==> src/rtl/fetch_pkg.sv <==
// fetch_pkg: shared fetch entry type, word-alignment shift and default reset PC
package fetch_pkg;
  typedef struct packed {
    logic [31:0] pc;
    logic [31:0] instr;
  } fetch_entry_t;
  localparam int WORD_SHIFT = 2;
  localparam logic [31:0] DEFAULT_RESET_PC = 32'h0000_0000;
endpackage

==> src/rtl/fetch_queue.sv <==
// fetch_queue: DEPTH-entry sync FIFO (clk, rst, i_push/i_pop/i_flush, i_data in; o_head, o_count out)
module fetch_queue
  import fetch_pkg::*;
#(
  parameter int DEPTH = 2,
  localparam int AW = $clog2(DEPTH),
  localparam int CW = $clog2(DEPTH + 1)
) (
  input  logic         clk,
  input  logic         rst,
  input  logic         i_push,
  input  logic         i_pop,
  input  logic         i_flush,
  input  fetch_entry_t i_data,
  output fetch_entry_t o_head,
  output logic [CW-1:0] o_count
);
  fetch_entry_t r_mem [DEPTH];
  logic [AW-1:0] r_rd, r_wr;
  logic [CW-1:0] r_count;
  always_ff @(posedge clk) begin
    if (rst || i_flush) begin
      r_rd <= '0;
      r_wr <= '0;
      r_count <= '0;
      if (rst) r_mem <= '{default: '0};
    end else begin
      if (i_push) begin
        r_mem[r_wr] <= i_data;
        r_wr <= r_wr + AW'(1);
      end
      if (i_pop) r_rd <= r_rd + AW'(1);
      r_count <= r_count + CW'(i_push) - CW'(i_pop);
    end
  end
  assign o_head = r_mem[r_rd];
  assign o_count = r_count;
endmodule

==> src/rtl/fetch_sequencer.sv <==
// fetch_sequencer: owns pc, drives imem_addr, queues {pc,instr} for decode, handles redirects and counts accepted instructions
module fetch_sequencer
  import fetch_pkg::*;
#(
  parameter logic [31:0] RESET_PC = DEFAULT_RESET_PC,
  parameter int DEPTH = 2
) (
  input  logic        clk,
  input  logic        rst,
  output logic [31:0] imem_addr,
  input  logic [31:0] imem_instr,
  output logic        out_valid,
  input  logic        out_ready,
  output logic [31:0] out_pc,
  output logic [31:0] out_instr,
  input  logic        redir_valid,
  input  logic [31:0] redir_target,
  output logic [31:0] fetch_count
);
  localparam int CW = $clog2(DEPTH + 1);
  logic [31:0] r_pc, r_fetch_count, w_target;
  logic [CW-1:0] w_count;
  logic w_pop, w_push, w_full;
  fetch_entry_t w_head, w_entry;
  assign w_full = w_count == CW'(DEPTH);
  assign out_valid = w_count != '0;
  assign w_pop = out_valid & out_ready;
  assign w_push = ~redir_valid & (~w_full | w_pop);
  assign w_target = redir_target & ~((32'd1 << WORD_SHIFT) - 32'd1);
  assign w_entry = '{pc: r_pc, instr: imem_instr};
  always_ff @(posedge clk) begin
    if (rst) begin
      r_pc <= RESET_PC;
      r_fetch_count <= '0;
    end else begin
      r_pc <= redir_valid ? w_target : w_push ? r_pc + (32'd1 << WORD_SHIFT) : r_pc;
      r_fetch_count <= r_fetch_count + 32'(w_pop & ~redir_valid);
    end
  end
  fetch_queue #(.DEPTH(DEPTH)) u_queue (
    .clk    (clk),
    .rst    (rst),
    .i_push (w_push),
    .i_pop  (w_pop),
    .i_flush(redir_valid),
    .i_data (w_entry),
    .o_head (w_head),
    .o_count(w_count)
  );
  assign imem_addr = r_pc;
  assign out_pc = w_head.pc;
  assign out_instr = w_head.instr;
  assign fetch_count = r_fetch_count;
endmodule

==> config.mk <==
export PLATFORM = asap7
export DESIGN_NAME = fetch_sequencer
export DESIGN_NICKNAME = d
export VERILOG_FILES = /design/src/rtl/fetch_pkg.sv /design/src/rtl/fetch_queue.sv /design/src/rtl/fetch_sequencer.sv
export SDC_FILE = /design/constraint.sdc
export NUM_CORES = 1
export LEC_CHECK = 0
export ABC_AREA = 1
export BUFFER_PORTS_ARGS = -buffer_cell BUFx2_ASAP7_75t_R
export CAP_MARGIN = 20
export CORE_ASPECT_RATIO = 0.75
export CORE_MARGIN = 1
export CORE_UTILIZATION = 55
export CORNER = TC
export DETAILED_ROUTE_END_ITERATION = 16
export PLACE_DENSITY_LB_ADDON = 0.2
export SYNTH_ARGS = -nofsm -noshare
export SYNTH_HDL_FRONTEND = slang
export SYNTH_SLANG_ARGS = --single-unit
export TNS_END_PERCENT = 20
==> constraint.sdc <==
# times in ps, capacitances in fF
create_clock -name clk -period 375 [get_ports clk]
set_clock_uncertainty 15 [all_clocks]
set_input_delay 75 -clock clk [delete_from_list [all_inputs] [get_ports clk]]
set_output_delay 75 -clock clk [all_outputs]
set_load 0.5 [all_outputs]
==> summary.txt, run 1 <==
Status
  • Status: finished, final reports clean

Timing
  • Final Setup Violations: 0
  • Crit path time final: around 370 ps
  • Slew Viols, Final: 0
  • RSZ-0062 raised after global routing: true
  • Period utilization: between 90% and 100%
  • Slew @ Worst Pin: roughly 120 ps
  • Fmax: ~2700 MHz
  • Rel. slew slack: about three fifths
  • Hold Vio Cnt, Final: 0

Logic synthesis
  • Share of the synthesized area in the top cell type: between 40% and 50%
  • Top-count cell post-synth: INVx1
  • Async S/R FF share, synth: 0%
  • Primary FF master, synth: DFFHQNx1
  • Avg Inst Size Synth: approximately 0.12 µm²
  • Mapped Area: roughly 140 µm²
  • Top cell type by total area after synthesis: DFFHQNx1
  • Top cells by count, synth: INVx1 (200), DFFHQNx1 (194), NOR2x1 (128), AO32x1 (124), AO21x1 (89)
  • Syn Inst Count: 1,104
  • Post-synthesis sequential area ratio: between 40% and 50%
  • #FFs+latches synth: 194
  • Largest cells by area after synthesis: DFFHQNx1 (42%), AO32x1 (11%), NOR2x1 (8.3%)
  • Synth warn: 1
  • Synth cell types: 29

Layout
  • Share of cells above drive strength 1: between 30% and 40%
  • P&R area growth vs syn: 21.5%
  • Layout Cell Area excl Fill: roughly 160 µm²
  • Final nets: between 1,000 and 1,500
  • Final antenna diode count: 0
  • Filler cells: 1,287
  • Area of the multi-input gates: 66.1 µm²
  • Register Area: ~57 µm²

Pwr
  • Static Leak: about 150 nW
  • Worst VDD drop: roughly 4.4 mV
  • Pwr dens: ~8000 mW/mm²
  • Pwr Total: ~1.3 mW

Floorplan
  • Core Area: about 240 µm²
  • Height of the die: between 15 and 20 µm
  • Die X: ~20 µm
  • Initial Util: between 50% and 60%
  • Die area: between 300 and 400 µm²
  • IO Count: around 200
  • Row count: 50

Clock tree
  • Clk slew on worst S/H paths: between 20 and 25 ps
  • H-tree depth: 4
  • Worst skew pair latency: between 80 and 90 ps
  • Max clock buf depth: 2
  • Clk root buf: BUFx4
  • CTS tree: built
  • Sink Count: 194
  • Cts bufs inserted: 17

Critical path
  • Reg2reg start: u_queue.o_count[0]
  • Setup CP Type: reg -> out
  • Nature of the critical path startpoint: register
  • CP arrival: between 200 and 300 ps
  • Critical Path Sink Type: primary output
  • Crit Path Max Fanout: 14
  • Critical path data required time: between 200 and 300 ps
  • Worst setup path start: u_queue.r_rd

Run
  • # Max-Cap Violations: 0

Route
  • Routed wire per std cell: roughly 2.2 µm
  • Post-route ant nets: 0
  • DR vias/cell: approximately 7.5
  • Vias: approximately 11,000
  • Post-Route WL: 3130 µm
  • # DRC: 0
  • First-pass iteration count of the detailed router: 4
  • Initial DRC count: approximately 240

Global routing
  • Grt ovf: 0
  • Gr usage total: between 10% and 20%
  • Number of global-route vias before repair: approximately 9,700
  • Largest net degree at the start of global routing: 58
  • Global-route wire length before repair: roughly 4700 µm

Placement
  • Port Buffers: about 190
  • Hpwl dp: 2040 µm
  • Placer Congestion: 0.562
  • DP Area: 150 µm²

Hold path
  • Hold crit path type: in -> reg
  • Hold Startpoint: imem_instr[17]
-- worst max-delay path, stage by stage (launching register included) --
cell and delay (ps):
DFFHQNx3 84, BUFx6f 33, BUFx10 31, AO21x1 26
BUFx2 19
-- where the power goes --
part	total [mW]	internal [mW]	switching (mW)
clock	0.518	0.248	0.269
combinational	0.156	0.0719	0.0840
sequential	0.647	0.636	0.0112
-- placed cells by master (no fill, tap or decap), drive strengths merged, types with 29 or more instances in the layout --
cell    Yosys  final
OA21       29     29
NOR2      131    131
AND2       30     30
INV       211    215
AOI21      36     36
BUF        70    285
NAND2      54     54
DFFHQN    194    194
AO32      124    124
AND3       49     49
AO21       90     90
-- cells by family (layout without fill, tap and decap cells) --
kind of cell              count (synthesis)  in the layout  share of synthesized area [%]
buffers and inverters                   281            509                           10.7
xor gates and xnor gates                 16             16                           1.90
other                                     1              2                         0.0323
AOI/OAI and AO/OA                       312            312                           24.9
DFF                                     194            194                           41.7
and+or+nand+nor                         300            300                           20.8
-- worst paths after layout --
path	end	slack, ps	depth (start not counted)
max reg2reg	u_queue.r_mem[125]	47	6
min	u_queue.r_mem[81]	8	3
max	out_instr[26]	3	4
min reg2reg	u_queue.r_mem[97]	39	1
-- cell type report --
class                           instances  area share, %
Sequential cell                       194           34.4
Multi-Input combinational cell        628           40.2
Timing Repair Buffer                  266           13.5
Clock inverter                         13           2.09
Inverter                              211           5.72
Clock buffer                           19           2.38
Tie cell                                2         0.0531
Tap cell                              100           1.77
-- through the flow --
stage	hold slack, ps	instances	setup slack (ps)	utilization (%)	TNS (ps)
after floorplan	36.1	1105	69.8	-	0
after global placement	38.8	1347	41.5	61.3	0
after detailed placement	39.3	1347	38.1	61.3	0
after CTS	5.45	1423	-3.70	65.8	-26.7
after global routing	4.71	1433	-5.54	67.4	-156
final	8.45	1433	2.94	67.4	0
-- layer usage --
layer / global-route usage, % / up-vias / wire [µm]
M5: 2.52 / 0 / 102
M6: 0 / 0 / 0
M3: 21.9 / 808 / 1400
M1: - / 4138 / -
M7: 0 / - / 0
M2: 28.0 / 5637 / 1210
M4: 3.97 / 126 / 415
-- timing repair --
| action | CTS | global route |
|---|---|---|
| setup buffers | 0 | 3 |
| pin swaps | 0 | 30 |
| hold endpoints to repair | 75 | 0 |
| setup endpoints to repair | 23 | 59 |
| cloned | 1 | 7 |
| resized for setup | 0 | 46 |
| hold buffers | 43 | 0 |
-- state kept, by name, indices dropped and copies added (netlist names) --
signal	flops
fetch_count	32
imem_addr	30
u_queue.o_count	2
u_queue.r_mem	128
u_queue.r_rd	1
u_queue.r_wr	1
Power figures use the tool's default switching activity.
==> run 2: changes to the inputs <==
--- a/config.mk
+++ b/config.mk
@@ -8,12 +8,15 @@
 export ABC_AREA = 1
 export BUFFER_PORTS_ARGS = -buffer_cell BUFx2_ASAP7_75t_R
 export CAP_MARGIN = 20
+export CELL_PAD_IN_SITES_DETAIL_PLACEMENT = 1
+export CELL_PAD_IN_SITES_GLOBAL_PLACEMENT = 2
 export CORE_ASPECT_RATIO = 0.75
 export CORE_MARGIN = 1
-export CORE_UTILIZATION = 55
+export CORE_UTILIZATION = 36
 export CORNER = TC
 export DETAILED_ROUTE_END_ITERATION = 16
 export PLACE_DENSITY_LB_ADDON = 0.2
+export SLEW_MARGIN = 40
 export SYNTH_ARGS = -nofsm -noshare
 export SYNTH_HDL_FRONTEND = slang
 export SYNTH_SLANG_ARGS = --single-unit
==> summary.txt, run 2 (synthesis gave the netlist of run 1 again) <==
Status
  • Status: finished, violations left (was finished, final reports clean)
  • Failing checks: negative setup slack

Timing
  • Fin worst setup slack: -0.430 ps (was 2.94 ps)
  • Rel. slew slack: 48.5% (was 61.6%)
  • Period utilization: 100% (was 99.2%)
  • Fmax: 2660 MHz (was 2690 MHz)
  • Hold Vio Cnt, Final: 0 (unchanged)
  • Final Setup Violations: 3 (was 0)
  • Setup TNS Final: -0.604 ps (was 0 ps)
  • RSZ-0062 raised after global routing: true (unchanged)
  • Crit path time final: 375 ps (was 372 ps)
  • Slew @ Worst Pin: 165 ps (was 123 ps)
  • Hold_ws: 5.21 ps (was 8.45 ps)
  • Slew Viols, Final: 0 (unchanged)

Clock tree
  • Clk slew on worst S/H paths: 16 ps (was 21 ps)
  • Cts bufs inserted: 17 (unchanged)
  • Clk root buf: BUFx8 (was BUFx4)
  • CTS tree: built (unchanged)
  • Max clock buf depth: 2 (unchanged)
  • Sink Count: 194 (unchanged)
  • H-tree depth: 4 (unchanged)
  • Worst skew pair latency: 88 ps (was 87 ps)

Global routing
  • Number of global-route vias before repair: 9,910 (was 9,650)
  • GRT M4 Usage: 2.88% (was 3.97%)
  • M2 usage: 22.3% (was 28.0%)
  • Gr usage total: 9.18% (was 11.5%)
  • Gr busiest metal: M2 (unchanged)
  • Global-route wire length before repair: 5250 µm (was 4720 µm)
  • GRT M3 Usage: 17.4% (was 21.9%)
  • Largest net degree at the start of global routing: 49 (was 58)
  • Grt ovf: 0 (unchanged)

Critical path
  • Critical path data required time: 285 ps (about the same)
  • Setup CP Type: reg -> out (unchanged)
  • Crit-path max cell delay: 85 ps (was 84 ps)
  • Top delay family on crit path: flip-flops (unchanged)
  • Buf/Inv on CP: 3 (unchanged)
  • Nature of the critical path startpoint: register (unchanged)
  • Crit path cell chain: BUFx12f > BUFx10 > NOR2x2 > AO21x1 > BUFx2 (was BUFx6f > BUFx10 > AO21x1 > BUFx2)
  • Critical Path Sink Type: primary output (unchanged)
  • Slowest stage cell, crit path: DFFHQNx3 (unchanged)
  • Crit Path Max Fanout: 6 (was 14)
  • CP arrival: 285 ps (was 282 ps)

Layout
  • Register bank with the most flops: u_queue.r_mem (unchanged)
  • Layout Cell Area excl Fill: 167 µm² (was 165 µm²)
  • Final antenna diode count: 0 (unchanged)
  • Final nets: 1,382 (was 1,388)
  • Share of cells above drive strength 1: 32.0% (was 32.3%)
  • Non-filler instance count after layout: 1,449 (was 1,433)
  • P&R area growth vs syn: 23.5% (was 21.5%)
  • Most frequent cells in the layout: BUFx2 (200), INVx1 (198), DFFHQNx1 (193) (was BUFx2 (234), INVx1 (198), DFFHQNx1 (193))
  • Number of flip-flops under the largest register name: 128 (unchanged)
  • Most common cell after layout, fill and taps aside: BUFx2 (unchanged)

Placement
  • Placer Congestion: 0.536 (was 0.562)
  • Cell Count Post-Placement: 1,369 (was 1,347)
  • Hpwl dp: 2440 µm (was 2040 µm)
  • Port Buffers: 192 (unchanged)
  • DP Area: 150 µm² (about the same)

Route
  • Post-route ant nets: 0 (unchanged)
  • # DRC: 0 (unchanged)
  • First-pass iteration count of the detailed router: 4 (unchanged)
  • Initial DRC count: 275 (was 235)
  • Post-Route WL: 3660 µm (was 3130 µm)
  • DR vias/cell: 7.45 (was 7.47)
  • Vias: 10,800 (was 10,700)
  • Routed wire per std cell: 2.53 µm (was 2.18 µm)

Floorplan
  • Initial Util: 36.8% (was 55.5%)
  • Die X: 24.4 µm (was 20.1 µm)
  • IO Count: 197 (unchanged)
  • Die area: 459 µm² (was 314 µm²)
  • Row count: 61 (was 50)
  • Core Area: 368 µm² (was 244 µm²)
  • Height of the die: 18.8 µm (was 15.6 µm)

Pwr
  • Register share of total power: 44.3% (was 49.0%)
  • Static Leak: 158 nW (was 152 nW)
  • Int Pwr: 1.08 mW (was 956 µW)
  • Clock power share: 45.0% (was 39.2%)
  • Worst VDD drop: 4.28 mV (was 4.44 mV)
  • Pwr dens: 8800 mW/mm² (was 8020 mW/mm²)
  • Sw Share: 26.5% (was 27.6%)
  • Combinational power share: 10.8% (was 11.8%)
  • Sw Pwr: 391 µW (was 365 µW)
  • Pwr Total: 1.47 mW (was 1.32 mW)

Hold path
  • Hold crit path type: in -> reg (unchanged)

Run
  • # Max-Cap Violations: 0 (unchanged)
-- run 2: changes by cell type in the layout (fill, tap and decap cells not counted), sizes merged --
cell / delta
CKINVDC: -1
BUF: -5
-- run 2: per-layer routing --
layer  wire length, µm  vias to the layer above
M1                   -                     4125
M2                1580                     6014
M3                1650                      505
M4                 284                      146
M5                 146                        0
M6                   0                        0
M7                   0                        -
-- run 2: final cells by class --
type | instances | area (µm²)
fillers | 2400 | 201
flip-flops and latches | 194 | 56.6
clock buffers | 20 | 6.02
repair buffers | 260 | 22.3
clock inverters | 12 | 3.12
multi-input cells | 628 | 66.3
well taps | 122 | 3.56
tie cells | 2 | 0.0875
inverters | 211 | 9.42
-- run 2: final timing paths --
check,from,endpoint,slack [ps],cells past startpoint
setup reg to reg,u_queue.o_count[0],u_queue.r_mem[42],41,7
hold / removal,redir_target[19],imem_addr[19],5,3
hold reg to reg,u_queue.r_mem[97],u_queue.r_mem[97],41,1
setup / recovery,u_queue.r_rd,out_pc[7],-0.4,5
-- run 2: repair_timing --
| item | in CTS | in global routing |
|---|---|---|
| resized for setup | 0 | 87 |
| hold buffers | 31 | 4 |
| hold endpoints to repair | 39 | 5 |
| setup buffers | 0 | 3 |
| endpoints found under the setup margin | 0 | 60 |
-- run 2: power groups by stage --
stage                     registers (mW)  logic (mW)  clock network [mW]
after global placement             0.671       0.144                   0
after global routing               0.651       0.168               0.688
after detailed placement           0.671       0.145                   0
after CTS                          0.652       0.151               0.669
after floorplan                    0.669      0.0985                   0
final                              0.652       0.159               0.662
-- run 2: worst reg2reg max path: cells and delay by family, from the launching register on --
family | cells | stage delay [ps]
buffers and inverters | 3 | 85
AOI/OAI and AO/OA | 2 | 75
DFF | 1 | 63
and+or+nand+nor | 2 | 71
-- run 2: metrics by stage --
stage / setup WS (ps) / utilization, %
after global placement: 18.7 / 40.8
after floorplan: 69.8 / -
after global routing: -9.74 / 45.5
after CTS: 2.25 / 43.9
after detailed placement: 14.5 / 40.8
final: -0.430 / 45.5
